--- config.mk ---
export PLATFORM = asap7
export DESIGN_NAME = char_move_controller
export DESIGN_NICKNAME = d
export VERILOG_FILES = /design/src/rtl/char_move_controller.sv
export SDC_FILE = /design/constraint.sdc
export NUM_CORES = 1
export LEC_CHECK = 0
export ABC_AREA = 1
export BUFFER_PORTS_ARGS = -buffer_cell BUFx2_ASAP7_75t_R
export CELL_PAD_IN_SITES_DETAIL_PLACEMENT = 1
export CELL_PAD_IN_SITES_GLOBAL_PLACEMENT = 1
export CORE_MARGIN = 0.75
export CORE_UTILIZATION = 52
export CORNER = TC
export DETAILED_ROUTE_END_ITERATION = 6
export GPL_TIMING_DRIVEN = 0
export HOLD_SLACK_MARGIN = 8.0
export PLACE_DENSITY_LB_ADDON = 0.1
export SYNTH_ARGS = -nofsm -noshare
export SYNTH_HDL_FRONTEND = slang
export SYNTH_SLANG_ARGS = --single-unit
--- constraint.sdc ---
# times in ps, capacitances in fF
create_clock -name Clk -period 670 [get_ports Clk]
set_clock_uncertainty 5 [all_clocks]
set_input_delay 33.5 -clock Clk [delete_from_list [all_inputs] [get_ports Clk]]
set_output_delay 33.5 -clock Clk [all_outputs]
set_load 2 [all_outputs]
--- src/rtl/char_move_controller.sv ---
// -----------------------------------------------------------------------------
// char_move_controller
//
// Converts USB HID keycodes into tile-locked character motion for the frame
// drawer. Every step moves exactly TILE pixels. Time advances one tick per
// video frame. The tick comes from the end of the active-low vsync pulse.
//
// Ports
//   Clk            in   1   system clock
//   Reset_n        in   1   asynchronous active-low reset
//   VGA_VS         in   1   vsync, asynchronous to Clk, active-low
//   keycode        in   8   USB HID keycode, 0 = no key
//   state_num      in   4   game state; motion is enabled only when == 3
//   direction      out  2   0 down, 1 up, 2 left, 3 right
//   charMoveFrame  out  2   walk-cycle frame 0..2
//   charIsMoving   out  1   high while a step is in progress
//   charIsRunning  out  1   high while the current step is a run
//   char_x         out 10   map x of the character box (top-left), pixels
//   char_y         out 10   map y of the character box (top-left), pixels
//   move_done      out  1   one-Clk pulse when a step completes
// -----------------------------------------------------------------------------
module char_move_controller #(
    parameter int unsigned TILE        = 16,
    parameter int unsigned TURN_FRAMES = 4,
    parameter int unsigned ANIM_DIV    = 4,
    parameter int unsigned START_X     = 224,
    parameter int unsigned START_Y     = 362,
    parameter int unsigned X_MIN       = 0,
    parameter int unsigned X_MAX       = 448,
    parameter int unsigned Y_MIN       = 0,
    parameter int unsigned Y_MAX       = 448
) (
    input  logic       Clk,
    input  logic       Reset_n,
    input  logic       VGA_VS,
    input  logic [7:0] keycode,
    input  logic [3:0] state_num,
    output logic [1:0] direction,
    output logic [1:0] charMoveFrame,
    output logic       charIsMoving,
    output logic       charIsRunning,
    output logic [9:0] char_x,
    output logic [9:0] char_y,
    output logic       move_done
);

    typedef enum logic [1:0] {
        IDLE = 2'd0,
        TURN = 2'd1,
        STEP = 2'd2
    } state_t;

    localparam logic [9:0]  TILE10    = 10'(TILE);
    localparam logic [9:0]  START_X10 = 10'(START_X);
    localparam logic [9:0]  START_Y10 = 10'(START_Y);
    localparam logic [10:0] TILE11    = 11'(TILE);
    localparam logic [10:0] X_MIN11   = 11'(X_MIN);
    localparam logic [10:0] X_MAX11   = 11'(X_MAX);
    localparam logic [10:0] Y_MIN11   = 11'(Y_MIN);
    localparam logic [10:0] Y_MAX11   = 11'(Y_MAX);
    localparam logic [7:0]  TURN_LAST = 8'(TURN_FRAMES - 1);
    localparam logic [7:0]  ANIM_TOP  = 8'(ANIM_DIV);

    // vsync synchronizer and edge detect
    logic vs_meta_q, vs_meta_d;
    logic vs_sync_q, vs_sync_d;
    logic vs_prev_q, vs_prev_d;
    logic tick;

    state_t     state_q, state_d;
    logic [1:0] dir_q, dir_d;
    logic [1:0] frame_q, frame_d;
    logic       moving_q, moving_d;
    logic       running_q, running_d;
    logic [9:0] x_q, x_d;
    logic [9:0] y_q, y_d;
    logic       done_q, done_d;
    logic [7:0] turn_q, turn_d;
    logic [7:0] anim_q, anim_d;
    logic [9:0] rem_q, rem_d;

    logic       key_valid;
    logic       key_run;
    logic [1:0] key_dir;
    logic       blocked;
    logic [9:0] step_px;

    always_comb begin
        vs_meta_d = VGA_VS;
        vs_sync_d = vs_meta_q;
        vs_prev_d = vs_sync_q;
    end

    // Rising edge of the synchronized vsync marks the end of the pulse.
    assign tick = vs_sync_q & ~vs_prev_q;

    always_comb begin
        key_valid = 1'b1;
        key_run   = 1'b0;
        key_dir   = 2'd0;
        case (keycode)
            8'h16: key_dir = 2'd0;
            8'h1A: key_dir = 2'd1;
            8'h04: key_dir = 2'd2;
            8'h07: key_dir = 2'd3;
            8'h51: begin key_dir = 2'd0; key_run = 1'b1; end
            8'h52: begin key_dir = 2'd1; key_run = 1'b1; end
            8'h50: begin key_dir = 2'd2; key_run = 1'b1; end
            8'h4F: begin key_dir = 2'd3; key_run = 1'b1; end
            default: key_valid = 1'b0;
        endcase
    end

    // Bounds are checked in 11 bits so a target below zero cannot wrap.
    always_comb begin
        blocked = 1'b0;
        case (key_dir)
            2'd0: blocked = ({1'b0, y_q} + TILE11) > Y_MAX11;
            2'd1: blocked = {1'b0, y_q} < (Y_MIN11 + TILE11);
            2'd2: blocked = {1'b0, x_q} < (X_MIN11 + TILE11);
            default: blocked = ({1'b0, x_q} + TILE11) > X_MAX11;
        endcase
    end

    assign step_px = running_q ? 10'd2 : 10'd1;

    always_comb begin
        state_d   = state_q;
        dir_d     = dir_q;
        frame_d   = frame_q;
        moving_d  = moving_q;
        running_d = running_q;
        x_d       = x_q;
        y_d       = y_q;
        done_d    = 1'b0;
        turn_d    = turn_q;
        anim_d    = anim_q;
        rem_d     = rem_q;

        if (tick) begin
            case (state_q)
                IDLE: begin
                    if (key_valid) begin
                        if (key_dir != dir_q) begin
                            dir_d   = key_dir;
                            state_d = TURN;
                            turn_d  = '0;
                        end else if (!blocked) begin
                            state_d   = STEP;
                            rem_d     = TILE10;
                            moving_d  = 1'b1;
                            running_d = key_run;
                            frame_d   = 2'd1;
                            anim_d    = '0;
                        end
                    end
                end
                TURN: begin
                    turn_d = turn_q + 8'd1;
                    if (turn_q == TURN_LAST) begin
                        state_d = IDLE;
                    end
                end
                STEP: begin
                    case (dir_q)
                        2'd0: y_d = y_q + step_px;
                        2'd1: y_d = y_q - step_px;
                        2'd2: x_d = x_q - step_px;
                        default: x_d = x_q + step_px;
                    endcase
                    rem_d = rem_q - step_px;
                    if ((anim_q + 8'd1) == ANIM_TOP) begin
                        anim_d  = '0;
                        frame_d = (frame_q == 2'd2) ? 2'd0 : frame_q + 2'd1;
                    end else begin
                        anim_d = anim_q + 8'd1;
                    end
                    if (rem_q == step_px) begin
                        state_d   = IDLE;
                        moving_d  = 1'b0;
                        running_d = 1'b0;
                        frame_d   = 2'd0;
                        anim_d    = '0;
                        done_d    = 1'b1;
                    end
                end
                default: state_d = IDLE;
            endcase
        end

        // Leaving the play state abandons any step where it stands. It acts on
        // every Clk, not only on ticks.
        if (state_num != 4'd3) begin
            state_d   = IDLE;
            moving_d  = 1'b0;
            running_d = 1'b0;
            frame_d   = 2'd0;
            done_d    = 1'b0;
            turn_d    = '0;
            anim_d    = '0;
            rem_d     = '0;
            if (state_num == 4'd0) begin
                x_d   = START_X10;
                y_d   = START_Y10;
                dir_d = 2'd0;
            end
        end
    end

    always_ff @(posedge Clk or negedge Reset_n) begin
        if (!Reset_n) begin
            // vsync idles high, so preload high to avoid a false tick after reset
            vs_meta_q <= 1'b1;
            vs_sync_q <= 1'b1;
            vs_prev_q <= 1'b1;
            state_q   <= IDLE;
            dir_q     <= 2'd0;
            frame_q   <= 2'd0;
            moving_q  <= 1'b0;
            running_q <= 1'b0;
            x_q       <= START_X10;
            y_q       <= START_Y10;
            done_q    <= 1'b0;
            turn_q    <= '0;
            anim_q    <= '0;
            rem_q     <= '0;
        end else begin
            vs_meta_q <= vs_meta_d;
            vs_sync_q <= vs_sync_d;
            vs_prev_q <= vs_prev_d;
            state_q   <= state_d;
            dir_q     <= dir_d;
            frame_q   <= frame_d;
            moving_q  <= moving_d;
            running_q <= running_d;
            x_q       <= x_d;
            y_q       <= y_d;
            done_q    <= done_d;
            turn_q    <= turn_d;
            anim_q    <= anim_d;
            rem_q     <= rem_d;
        end
    end

    assign direction     = dir_q;
    assign charMoveFrame = frame_q;
    assign charIsMoving  = moving_q;
    assign charIsRunning = running_q;
    assign char_x        = x_q;
    assign char_y        = y_q;
    assign move_done     = done_q;

endmodule

Word-level counts from Yosys, hierarchy flattened
Index checks and enable logic that the tools add are counted.
{ "word_totals": {"register_bits": 58, "latchBits": 0, "mem_bits_rw": 0, "romBits": 0, "word_cells": 150, "mem_count": 0} }
{ "classes": {"addsub": 10, "mul": 0, "n_div": 0, "n_lt_le_gt_ge": 4, "n_eq_ne": 28, "shifts": 0, "muxes": 74, "n_bitwise": 2, "reduce_logical": 18} }
{ "op_table": {"columns": ["cell", "n"], "rows": [
  ["$mux 10", 13],
  ["$mux 8", 11],
  ["$pmux 10 s2", 3],
  ["$mux 2", 22],
  ["$eq 8x7->1 const B", 4],
  ["$pmux 8 s2", 2],
  ["$sub 10x2->10", 3],
  ["$eq 8x3->1 const B", 3],
  ["$add 10x5->11 const B", 2],
  ["$gt 11x9->1 const B", 2],
  ["$add 10x2->10", 2],
  ["$lt 10x5->1 const B", 2],
  ["$ne 3x3->1 const B", 6],
  ["$mux 1", 17],
  ["$add 8x1->8 const B", 2],
  ["$eq 8x5->1 const B", 2],
  ["$pmux 2 s3", 2],
  ["$reduce_and 6->1", 2],
  ["$eq 10x2->1", 1],
  ["$reduce_and 5->1", 2],
  ["$eq 2x2->1 const B", 4],
  ["$eq 8x2->1 const B", 1],
  ["$ne 4x4->1 const B", 2],
  ["$reduce_or 2->1", 4],
  ["16 further kinds", 22]
]} }

Longest topological paths before layout
Gate-level depths: netlist (run 1).
{ "depth": {"depth_word": 11, "depth_mapped": 16, "mapped_depth_nobuf": 14} }

Worst setup path after synthesis (run 1)
No wires, ideal clock.
{ "synth_path": {"path_kind": "flip-flop to flip-flop", "startpoint": "register dir_q[0] (netlist: direction[0])", "endpoint": "register y_q[9] (netlist: char_y[9])", "setup_ps": 26.7, "arrival_ps": 322.1, "t_required_ps": 638.3, "slack_ps": 316.2, "path_stages_with_launch": 11, "path_buffers": 1, "synth_period_minus_slack_ps": 353.8, "path_cell_list": "DFFASRHQNx1 -> INVx2 -> NAND2x1 -> BUFx2 -> XOR2x2 -> AND2x2 -> AND3x1 -> OAI21x1 -> OR2x2 -> AO21x1 -> AOI21x1"} }
{ "synth_between": {"elab_chain_cells": 6, "elab_cells_between_ends": 7, "classes_between": "eq/ne (1); mux (5); reduce/logical (1)"} }
{ "synth_lines": {"columns": ["element", "line", "text"], "rows": [
  ["from (decl)", "71", "logic [1:0] dir_q, dir_d;"],
  ["from (signal assigned)", "232", "dir_q <= dir_d;"],
  ["$eq 2x1->1 / $logic_not 2->1 (equally long branches)", "165", "case (dir_q)"],
  ["$pmux 10 s2 *", "165", null],
  ["$mux 10 *", "141", "case (state_q)"],
  ["$mux 10 *", "140", "if (tick) begin"],
  ["$mux 10", "202", "if (state_num == 4'd0) begin"],
  ["$mux 10 *", "193", "if (state_num != 4'd3) begin"],
  ["named net y_d[9]", "76", "logic [9:0] y_q, y_d;"],
  ["to (signal assigned)", "237", "y_q <= y_d;"],
  ["to (decl)", "76", null]
]} }
The timed path passes the listed nets; every way through them passes the cells marked *.
A chain may end at the register's enable or synchronous reset.

Worst setup path after layout (run 1)
{ "layout_path": {"startpoint": "register rem_q[0]", "endpoint": "register frame_q[0] (netlist: charMoveFrame[0])"} }
{ "layout_between": {"elab_chain_cells": 5, "elab_cells_between_ends": 7, "classes_between": "eq/ne (2); mux (4); reduce/logical (1)"} }
{ "layout_lines": {"columns": ["element", "line", "text"], "rows": [
  ["from (decl)", "80", "logic [9:0] rem_q, rem_d;"],
  ["from (signal assigned)", "241", "rem_q <= rem_d;"],
  ["$eq 10x2->1 *", "178", "if (rem_q == step_px) begin"],
  ["$mux 2", "178", null],
  ["$pmux 2 s2", "141", null],
  ["$mux 2", "140", null],
  ["$mux 2", "193", null],
  ["to (signal assigned)", "233", "frame_q <= frame_d;"],
  ["to (decl)", "72", "logic [1:0] frame_q, frame_d;"]
]} }
Mark *: on every way between the ends. The rest lies on a longest branch, timed or not. The select of a mux whose other input is x is not followed.

==> results by group, run 1 <==
Detailed routing
  – Initial DRC Count: 64
  – Drt drc: 0
  – Final WL: 1.36 mm
  – Via count: 4,937
  – Via density: 6.47
  – Wire length per cell: 1.78 microns
  – Drt first pass iters: 3
  – Final ANT Viol Nets: 0

Critical path
  – CP arrival: 427 ps
  – Crit. End Element: flip-flop
  – Startpoint types: flip-flop
  – Kind of critical path: flip-flop to flip-flop
  – CP required: 709 ps
  – Largest fanout on the critical path: 6

Die
  – Starting Density: 53.1%
  – # rows: 42
  – Ports: 42
  – DIE AREA: 171 sq um
  – Die height: 13.1 microns
  – Core area: 131 sq um
  – Die Wd: 13.1 microns

Yosys
  – Sequential share of the synthesized area: 31.6%
  – Largest area contributor in the netlist: DFFASRHQNx1
  – Most common flop cell mapped by yosys: DFFASRHQNx1
  – Cell variety after synth: 32
  – Simple-gate share of the synthesized area: 30.5%
  – Cell with the most instances after synthesis: INVx1
  – Syn Inst Count: 563
  – Compound-Gate Fraction of Synth Area: 20.1%
  – Avg Inst Size Synth: 0.124 sq um
  – Yosys top cell area share: 31.6%
  – Area contributors post-synth: DFFASRHQNx1, NAND2x1, OAI21x1
  – Synthesized flop and latch total: 58
  – Async set-reset flop share out of synthesis: 100%
  – Post-synthesis xor/xnor area fraction: 9.21%
  – Adder-Cell Fraction of Synth Area: 0.586%
  – Top cells by count, synth: INVx1, NAND2x1, DFFASRHQNx1
  – Mapped Area: 69.6 sq um
  – Combinational family with the most area after synthesis: simple AND/OR/NAND/NOR gates
  – Yosys warnings: 1

CTS
  – Root Driver: BUFx4
  – Hold Buf Count CTS: 3
  – Postcts setup bufs: 0
  – Cts bufs inserted: 9
  – Reg clk slew, reported paths: 20 ps
  – CTS tree: done
  – CTS Buffer Depth: 2
  – CTS sink cnt: 58
  – Worst-skew pair later-pin latency: 63 ps
  – H-tree Lvls: 3
  – Post-CTS sizing: 0

GRT
  – Gr ovfl total: 0
  – Vias in the first global route: 5,054
  – Pin count of the biggest net entering global routing: 59
  – Global-route wire length before repair: 2.31 mm
  – GRT Util Overall: 10.8%

Timing
  – Fmax: 2.58 GHz
  – Final critical-path share of the clock period: 57.9%
  – Crit path time final: 388 ps
  – Worst hold slack: 17.7 ps
  – Max-Slew Margin vs Limit: 9.40%
  – RSZ-0062 raised after global routing: false
  – Tightest Pin Transition: 290 ps
  – Slew Limit Fails: 0
  – Final TNS setup: 0 ps
  – Final hold viol count: 0
  – Final-report setup violation count: 0

Placement
  – Gpl congestion: 0.543
  – Placed cells: 744
  – Hpwl dp: 1.05 mm
  – I/O Buffers: 40

Power and ir drop
  – Clock power share: 34.2%
  – Comb power frac: 35.0%
  – Leakage: 67.2 nW
  – P_int: 172 uW
  – Power per cell area: 3370 nW/um^2
  – Sequential share of power: 30.8%
  – Sw Ratio: 35.7%
  – Max IR drop VDD: 1.58 mV
  – Psw: 95.7 uW

Finish
  – Area occupied by registers: 22.0 sq um
  – Fill cells: 1,049
  – Multi-input logic area: 42.0 sq um
  – Layout Cells excl Fill: 763
  – Synth-to-Final Area Change: 14.5%
  – ANT cells: 0
  – Final net count: 691
  – Share of cells above drive strength 1: 26.8%

Status
  – Run status: completed

Run
  – Max-capacitance violation count: 0

Worst hold path
  – Hold Path Class: input pin to flip-flop
## stage by stage
stage / setup slack [ps] / cell area, sq um / utilization (%) / total power, mW
after detailed placement: 282 / 77.5 / 59.1 / 0.178
final: 282 / 79.7 / 60.8 / 0.268
after global routing: 270 / 79.7 / 60.8 / 0.279
after global placement: 288 / 77.5 / 59.1 / 0.177
after CTS: 284 / 79.7 / 60.8 / 0.270
after floorplan: 316 / 72.1 / - / 0.160
## state kept, by name, summed over array words and instances, names as in the netlist, 2 cells and up
name	count
charMoveFrame	2
turn_q	8
state_q	2
char_x	10
direction	2
char_y	10
anim_q	8
rem_q	10
## cells by family (layout without fill, tap and decap cells)
kind of cell,count (synthesis),count (layout)
flops,58,58
compound gates,132,132
fa+ha+maj,2,2
buf+inv,104,163
other cells,1,58
xor+xnor,40,40
simple gates,226,226
## final timing paths
kind / slack (ps) / from / to / depth (start not counted)
worst max register to register: 282 / rem_q[0] / charMoveFrame[0] / 12
worst min-delay path: 18 / VGA_VS / vs_meta_q / 4
max in group asynchronous: 519 / Reset_n / char_y[3] / 1
min in group asynchronous: 20 / Reset_n / char_y[4] / 1
worst max-delay path: 282 / rem_q[0] / charMoveFrame[0] / 12
worst min register to register: 42 / vs_meta_q / vs_prev_d / 1
## metal layers
metal,up-vias,track usage [%],wire (microns)
M1,1952,-,-
M2,2763,22.8,513
M3,180,23.8,730
M4,42,2.06,78
M5,0,3.36,38
M6,0,0,0
M7,-,0,0
## cells in the final DEF (no fill, tap or decap)
| master | netlist | final |
|---|---|---|
| INVx1 | 85 | 85 |
| NAND2x1 | 83 | 83 |
| DFFASRHQNx1 | 58 | 58 |
| TIEHIx1 | 1 | 58 |
| BUFx2 | 6 | 51 |
| OAI21x1 | 48 | 48 |
| NOR2x1 | 47 | 47 |
| AO21x1 | 40 | 40 |
| XOR2x2 | 34 | 34 |
| AND2x2 | 25 | 25 |
| AND3x1 | 22 | 22 |
| OA21x2 | 22 | 22 |
| AOI21x1 | 17 | 17 |
| OR3x1 | 16 | 16 |
| NAND3x1 | 11 | 11 |
| BUFx4 | 0 | 9 |
| INVx2 | 6 | 6 |
| OR2x2 | 6 | 6 |
| XNOR2x2 | 6 | 6 |
| NOR2x2 | 5 | 5 |
| BUFx6f | 4 | 4 |
| NAND2x2 | 4 | 4 |
| OR4x1 | 3 | 3 |
| BUFx8 | 0 | 3 |
| AO32x1 | 2 | 2 |
| AND4x1 | 2 | 2 |
| AND5x1 | 2 | 2 |
| FAx1 | 2 | 2 |
| BUFx10 | 0 | 2 |
| BUFx3 | 1 | 1 |
| AOI22x1 | 1 | 1 |
| OA211x2 | 1 | 1 |
| BUFx4f | 1 | 1 |
| BUFx12f | 1 | 1 |
| AO221x2 | 1 | 1 |
## cell type report
| cell class | instances | share of cell area, % |
|---|---|---|
| buffer | 13 | 1.87 |
| tie | 58 | 3.18 |
| multi-input combinational | 400 | 52.7 |
| timing repair buffer | 43 | 3.93 |
| sequential | 58 | 27.6 |
| tap | 84 | 3.07 |
| clock buffer | 16 | 2.51 |
| inverter | 91 | 5.10 |
## worst max-delay path, stage by stage, from the launching register on
cell         delay [ps]
DFFASRHQNx1          66
INVx1                22
NAND2x1              20
NAND2x1              29
OAI21x1              16
OR2x2                32
NAND2x2              27
INVx2                26
NAND3x1              36
NAND2x1              28
INVx1                27
NAND3x1              16
NAND2x1              15
## power by group through the flow
stage / sequential (mW) / clock, mW / combinational (mW)
floorplan: 0.0834 / 0 / 0.0765
CTS: 0.0827 / 0.0927 / 0.0942
detailed placement: 0.0846 / 0 / 0.0932
finish: 0.0826 / 0.0918 / 0.0938
global placement: 0.0845 / 0 / 0.0921
global route: 0.0832 / 0.0966 / 0.0991
No activity file was read; power rests on OpenSTA's default activity.
==> run 2: changes to the inputs <==
--- a/config.mk
+++ b/config.mk
@@ -10,7 +10,7 @@
 export CELL_PAD_IN_SITES_DETAIL_PLACEMENT = 1
 export CELL_PAD_IN_SITES_GLOBAL_PLACEMENT = 1
 export CORE_MARGIN = 0.75
-export CORE_UTILIZATION = 52
+export CORE_UTILIZATION = 44
 export CORNER = TC
 export DETAILED_ROUTE_END_ITERATION = 6
 export GPL_TIMING_DRIVEN = 0
==> constraint.sdc (replaced) <==
# times in ps, capacitances in fF
create_clock -name Clk -period 330 [get_ports Clk]
set_clock_uncertainty 5 [all_clocks]
set_input_delay 16.5 -clock Clk [delete_from_list [all_inputs] [get_ports Clk]]
set_output_delay 16.5 -clock Clk [all_outputs]
set_load 2 [all_outputs]
==> run 2 against run 1 <==
Net effect:
- the run now ends with negative setup slack unresolved
- first-iteration DRC count is 3.1% higher
- worst setup slack worse by 290 ps
- non-clock buffer count is 68 higher
- count of clock-buffer cells in the layout is 1 lower
- flip-flop and latch count stayed put
- combinational power grew to 2.5 times the previous value
- critical path type unchanged
==> results by group, run 2 (same netlist as run 1, synthesis figures left out) <==
Status
  – Run status: finished with violations
  – Failing checks: negative setup slack

Critical path
  – Crit. End Element: flip-flop
  – Startpoint types: flip-flop
  – Largest fanout on the critical path: 6
  – CP required: 371 ps
  – Kind of critical path: flip-flop to flip-flop
  – CP arrival: 376 ps

Detailed routing
  – Drt first pass iters: 4
  – Final ANT Viol Nets: 0
  – Wire length per cell: 1.79 microns
  – Via count: 5,214
  – Final WL: 1.50 mm
  – Initial DRC Count: 66
  – Via density: 6.22
  – Drt drc: 0

Timing
  – Final hold viol count: 0
  – Worst hold slack: 13.4 ps
  – Slew Limit Fails: 0
  – Crit path time final: 335 ps
  – Final WS setup: -5.33 ps
  – Max-Slew Margin vs Limit: 4.65%
  – Tightest Pin Transition: 305 ps
  – Final-report setup violation count: 8
  – RSZ-0062 raised after global routing: true
  – Final critical-path share of the clock period: 102%
  – Fmax: 2.98 GHz
  – Final TNS setup: -24.3 ps

Finish
  – Fill cells: 1,187
  – Most frequent cells in the layout: INVx1, NAND2x1, BUFx3, DFFASRHQNx1, TIEHIx1
  – Share of cells above drive strength 1: 36.7%
  – ANT cells: 0
  – Synth-to-Final Area Change: 26.0%
  – Utilization after layout: 56.4%
  – Final net count: 759
  – Commonest non-fill, non-tap cell in the layout: INVx1

GRT
  – Global-route wire length before repair: 2.38 mm
  – M3 usage: 20.9%
  – Gr ovfl total: 0
  – Pin count of the biggest net entering global routing: 59
  – M2 usage: 20.0%
  – Top Usage Layer GRT: M3
  – GR Util M4: 1.99%
  – GRT Util Overall: 9.48%
  – Vias in the first global route: 5,160

Die
  – DIE AREA: 198 sq um
  – Core area: 156 sq um
  – Ports: 42
  – Die Wd: 14.1 microns
  – Die height: 14.1 microns
  – # rows: 46
  – Starting Density: 44.7%

CTS
  – CTS tree: done
  – CTS Buffer Depth: 2
  – Reg clk slew, reported paths: 20 ps
  – Worst-skew pair later-pin latency: 63 ps
  – CTS sink cnt: 58
  – Root Driver: BUFx4
  – H-tree Lvls: 3
  – Cts bufs inserted: 9

Worst hold path
  – Hold Path Class: input pin to flip-flop

Placement
  – Gpl congestion: 0.532
  – I/O Buffers: 40
  – Hpwl dp: 1.04 mm

Power and ir drop
  – Max IR drop VDD: 2.13 mV
  – Power per cell area: 6700 nW/um^2
  – Leakage: 82.7 nW

Run
  – Max-capacitance violation count: 0
==> run 2: cell count changes in the layout (fill, tap and decap cells not counted), moves of 5 or more <==
cell	change
NAND2x1	-13
INVx2	+5
INVx1	-6
NAND2x2	+13
BUFx3	+59
BUFx6f	+6
==> run 2: cell type report <==
class                   count  area (sq um)  share of cell area [%]
tie cells                  58          2.54                    2.89
multi-input cells         400          43.4                    49.5
inverters                  91          4.18                    4.77
clock buffers              15          1.95                    2.23
repair buffers            111          9.27                    10.6
flip-flops and latches     58          22.0                    25.1
well taps                  92          2.68                    3.06
plain buffers              13          1.69                    1.93
==> run 2: worst max-delay path, stage by stage (launching register included) <==
cell and delay (ps):
DFFASRHQNx1 70, INVx2 26, NAND2x2 21, BUFx6f 25
OR3x1 34, NAND3x1 25, NOR2x1 24, OAI21x1 19
NAND2x1 13, XOR2x2 33, OA21x2 21
==> run 2: power breakdown <==
group | leakage [nW] | switching [mW] | internal (mW) | total [mW]
Combinational | 71.4 | 0.117 | 0.121 | 0.237
Clock | 2.54 | 0.0774 | 0.110 | 0.187
Sequential | 8.85 | 0.0131 | 0.150 | 0.164
==> run 2: per-stage QoR <==
stage,power [mW],setup WS (ps),area (sq um),cells
2_1_floorplan,0.325,-13.2,72.5,620
3_3_place_gp,0.360,-36.6,78.1,752
3_5_place_dp,0.361,-41.0,78.1,752
4_1_cts,0.566,-1.71,83.9,805
5_1_grt,0.610,-17.7,87.7,838
6_report,0.588,-5.33,87.7,838
==> run 2: final timing paths <==
check,endpoint,slack [ps],startpoint,depth (start not counted)
hold / removal,char_y[3],13,state_num[0],5
max in group asynchronous,char_x[6],169,Reset_n,2
setup reg to reg,char_y[7],-5,direction[0],10
setup / recovery,char_y[7],-5,direction[0],10
min in group asynchronous,anim_q[5],15,Reset_n,2
hold reg to reg,vs_prev_d,43,vs_meta_q,1
==> run 2: per-layer routing <==
metal  wire length [microns]  up-vias
M7                         0        -
M6                         0        0
M5                        38        0
M4                        80       37
M3                       806      178
M2                       576     2914
M1                         -     2085
==> run 2: timing repair <==
action	in CTS	in global routing
setup buffers	32	31
setup endpoints to repair	34	32
hold endpoints to repair	2	0
gates cloned	1	2
pin swaps	12	23
hold buffers	5	0
gates resized for setup	15	19
==> run 3: changes to the inputs <==
--- a/config.mk
+++ b/config.mk
@@ -5,13 +5,14 @@
 export SDC_FILE = /design/constraint.sdc
 export NUM_CORES = 1
 export LEC_CHECK = 0
-export ABC_AREA = 1
 export BUFFER_PORTS_ARGS = -buffer_cell BUFx2_ASAP7_75t_R
 export CELL_PAD_IN_SITES_DETAIL_PLACEMENT = 1
 export CELL_PAD_IN_SITES_GLOBAL_PLACEMENT = 1
+export CORE_ASPECT_RATIO = 1.75
 export CORE_MARGIN = 0.75
-export CORE_UTILIZATION = 44
+export CORE_UTILIZATION = 43
 export CORNER = TC
+export CTS_CLUSTER_DIAMETER = 20
 export DETAILED_ROUTE_END_ITERATION = 6
 export GPL_TIMING_DRIVEN = 0
 export HOLD_SLACK_MARGIN = 8.0
==> run 3 against run 2 <==
Net effect:
- the flow still finishes with violations (negative setup slack)
- sequential power decreased by 6%
- count of clock-buffer cells in the layout decreased by 3
- core utilization decreased by 0.14 points
==> results by group, run 3 <==
Detailed routing
  – Drt drc: 0
  – Wire length on M2: 474 microns
  – Wire length per cell: 2.00 microns
  – Routed length on M4: 68 microns
  – Final ANT Viol Nets: 0
  – Final WL: 1.49 mm
  – M3 wire length: 909 microns
  – Drt first pass iters: 3
  – Initial DRC Count: 74
  – Via count: 4,952
  – Via density: 6.68

Finish
  – Layout Cells excl Fill: 741
  – Commonest non-fill, non-tap cell in the layout: INVx1
  – Share of cells above drive strength 1: 34.1%
  – Post-route design area: 77.6 sq um
  – ANT cells: 0
  – Utilization after layout: 56.2%
  – Most frequent cells in the layout: INVx1, DFFASRHQNx1, TIEHIx1, BUFx2, AO21x1
  – Final net count: 639
  – Synth-to-Final Area Change: 28.1%

Placement
  – Dpl cell area: 70.0 sq um
  – Gpl congestion: 0.551
  – Placed cells: 683
  – Hpwl dp: 1.06 mm
  – I/O Buffers: 41

Die
  – # rows: 57
  – Die height: 17.2 microns
  – Starting Density: 43.9%
  – Die Wd: 10.5 microns
  – Ports: 42
  – Core area: 138 sq um
  – DIE AREA: 180 sq um

Yosys
  – Sequential share of the synthesized area: 36.3%
  – Synthesized flop and latch total: 58
  – Area contributors post-synth: DFFASRHQNx1, AO21x1, NAND2x1
  – Largest area contributor in the netlist: DFFASRHQNx1
  – Yosys warnings: 1
  – Top cells by count, synth: INVx1, DFFASRHQNx1, AO21x1
  – Yosys top cell area share: 36.3%
  – Avg Inst Size Synth: 0.129 sq um
  – Most common flop cell mapped by yosys: DFFASRHQNx1
  – Async set-reset flop share out of synthesis: 100%
  – Mapped Area: 60.6 sq um
  – Syn Inst Count: 471
  – Cell with the most instances after synthesis: INVx1
  – Cell variety after synth: 36

Worst hold path
  – Hold Path Class: input pin to flip-flop

GRT
  – Pin count of the biggest net entering global routing: 59
  – Global-route wire length before repair: 2.37 mm
  – Gr ovfl total: 0
  – Vias in the first global route: 4,968
  – GRT Util Overall: 10.2%

Timing
  – Fmax: 2.72 GHz
  – Final hold viol count: 0
  – Crit path time final: 367 ps
  – Tightest Pin Transition: 300 ps
  – RSZ-0062 raised after global routing: true
  – Worst hold slack: 11.3 ps
  – Slew Limit Fails: 0
  – Final WS setup: -37.2 ps
  – Max-Slew Margin vs Limit: 6.32%
  – Final critical-path share of the clock period: 111%
  – Final-report setup violation count: 34

CTS
  – H-tree Lvls: 3
  – CTS sink cnt: 58
  – CTS Buffer Depth: 2
  – Cts bufs inserted: 9
  – CTS tree: done
  – Worst-skew pair later-pin latency: 63 ps
  – Root Driver: BUFx4
  – Reg clk slew, reported paths: 22 ps

Critical path
  – Register-to-register setup slack: -37 ps
  – Worst r2r path cells: 12
  – CP required: 370 ps
  – R2R Path End: char_x[6]
  – RR Startpoint: charIsRunning
  – Largest fanout on the critical path: 3
  – Crit. End Element: flip-flop
  – CP arrival: 407 ps
  – Startpoint types: flip-flop
  – CP endpoint: char_x[6]
  – Critical Path Start: charIsRunning
  – Kind of critical path: flip-flop to flip-flop

Power and ir drop
  – Total Power: 499 uW
  – Max IR drop VDD: 1.71 mV
  – Power per cell area: 6430 nW/um^2
  – Leakage: 73.4 nW

Run
  – Max-capacitance violation count: 0

Status
  – Run status: finished with violations
  – Failing checks: negative setup slack
-- run 3: cell types whose count changed after synthesis, sizes merged, moves of 8 or more --
cell	delta
XNOR2	+14
NOR2	-33
NAND2	-50
AND4	+25
OR4	+14
OAI22	+8
NAND3	-11
INV	-27
XOR2	-33
OAI21	-33
AND3	+9
-- run 3: per-stage QoR --
stage	TNS (ps)	setup WS, ps
2_1_floorplan	-163	-41.1
3_3_place_gp	-936	-58.7
3_5_place_dp	-968	-61.3
4_1_cts	-666	-39.6
5_1_grt	-947	-45.8
6_report	-668	-37.2
-- run 3: power breakdown --
group	switching (mW)	internal (mW)
combinational	0.0911	0.0805
clock	0.0893	0.0839
sequential	0.00869	0.145
-- run 3: area by class of cell --
class | count | area [sq um]
buffer | 19 | 2.48
clock buffer | 12 | 1.40
clock inverter | 4 | 0.394
fill | 1052 | 60.4
inverter | 64 | 3.00
multi-input combinational | 328 | 34.8
sequential | 58 | 22.0
tap | 114 | 3.32
tie | 58 | 2.54
timing repair buffer | 84 | 7.63
-- run 3: worst min-delay path by stage --
stage	from	end	cells past startpoint
CTS	keycode[4]	direction[1]	4
global route	keycode[4]	direction[1]	4
finish	keycode[4]	direction[1]	4
floorplan	Reset_n	char_x[5]	0
global placement	VGA_VS	vs_meta_q	1
detailed placement	VGA_VS	vs_meta_q	1
-- run 3: layer usage --
| layer | GRT usage, % | up-vias | share of wire, % |
|---|---|---|---|
| M1 | - | 1897 | - |
| M2 | 18.5 | 2843 | 32 |
| M3 | 25.9 | 176 | 61 |
| M4 | 1.66 | 36 | 4.6 |
| M5 | 2.54 | 0 | 2.2 |
| M6 | 0 | 0 | 0 |
| M7 | 0 | - | 0 |
-- run 3: logic make-up (layout without fill, tap and decap cells) --
logic type,after synthesis,count (layout),synth area share (%)
AOI/OAI and AO/OA,113,113,20.2
and+or+nand+nor,192,192,29.7
adders and majority gates,2,2,0.674
xor gates and xnor gates,21,21,5.63
buffers and inverters,84,183,7.46
other,1,58,0.0722
DFF,58,58,36.3
-- run 3: critical path, cell delays in order, from the launching register on --
cell	delay [ps]
DFFASRHQNx1	62
BUFx6f	25
BUFx6f	18
AND2x4	20
FAx1	28
INVx1	22
AND4x1	20
OA21x2	25
AO21x1	26
XNOR2x2	30
AND2x2	20
XNOR2x2	35
NAND2x1	10
-- run 3: repair_timing --
item                                    CTS  global route
hold buffers                              6             0
pin swaps                                17            22
setup buffers                            20            14
resized for setup                        28            12
endpoints found under the setup margin   28            36
endpoints found under the hold margin    10             0
cloned                                    4             0
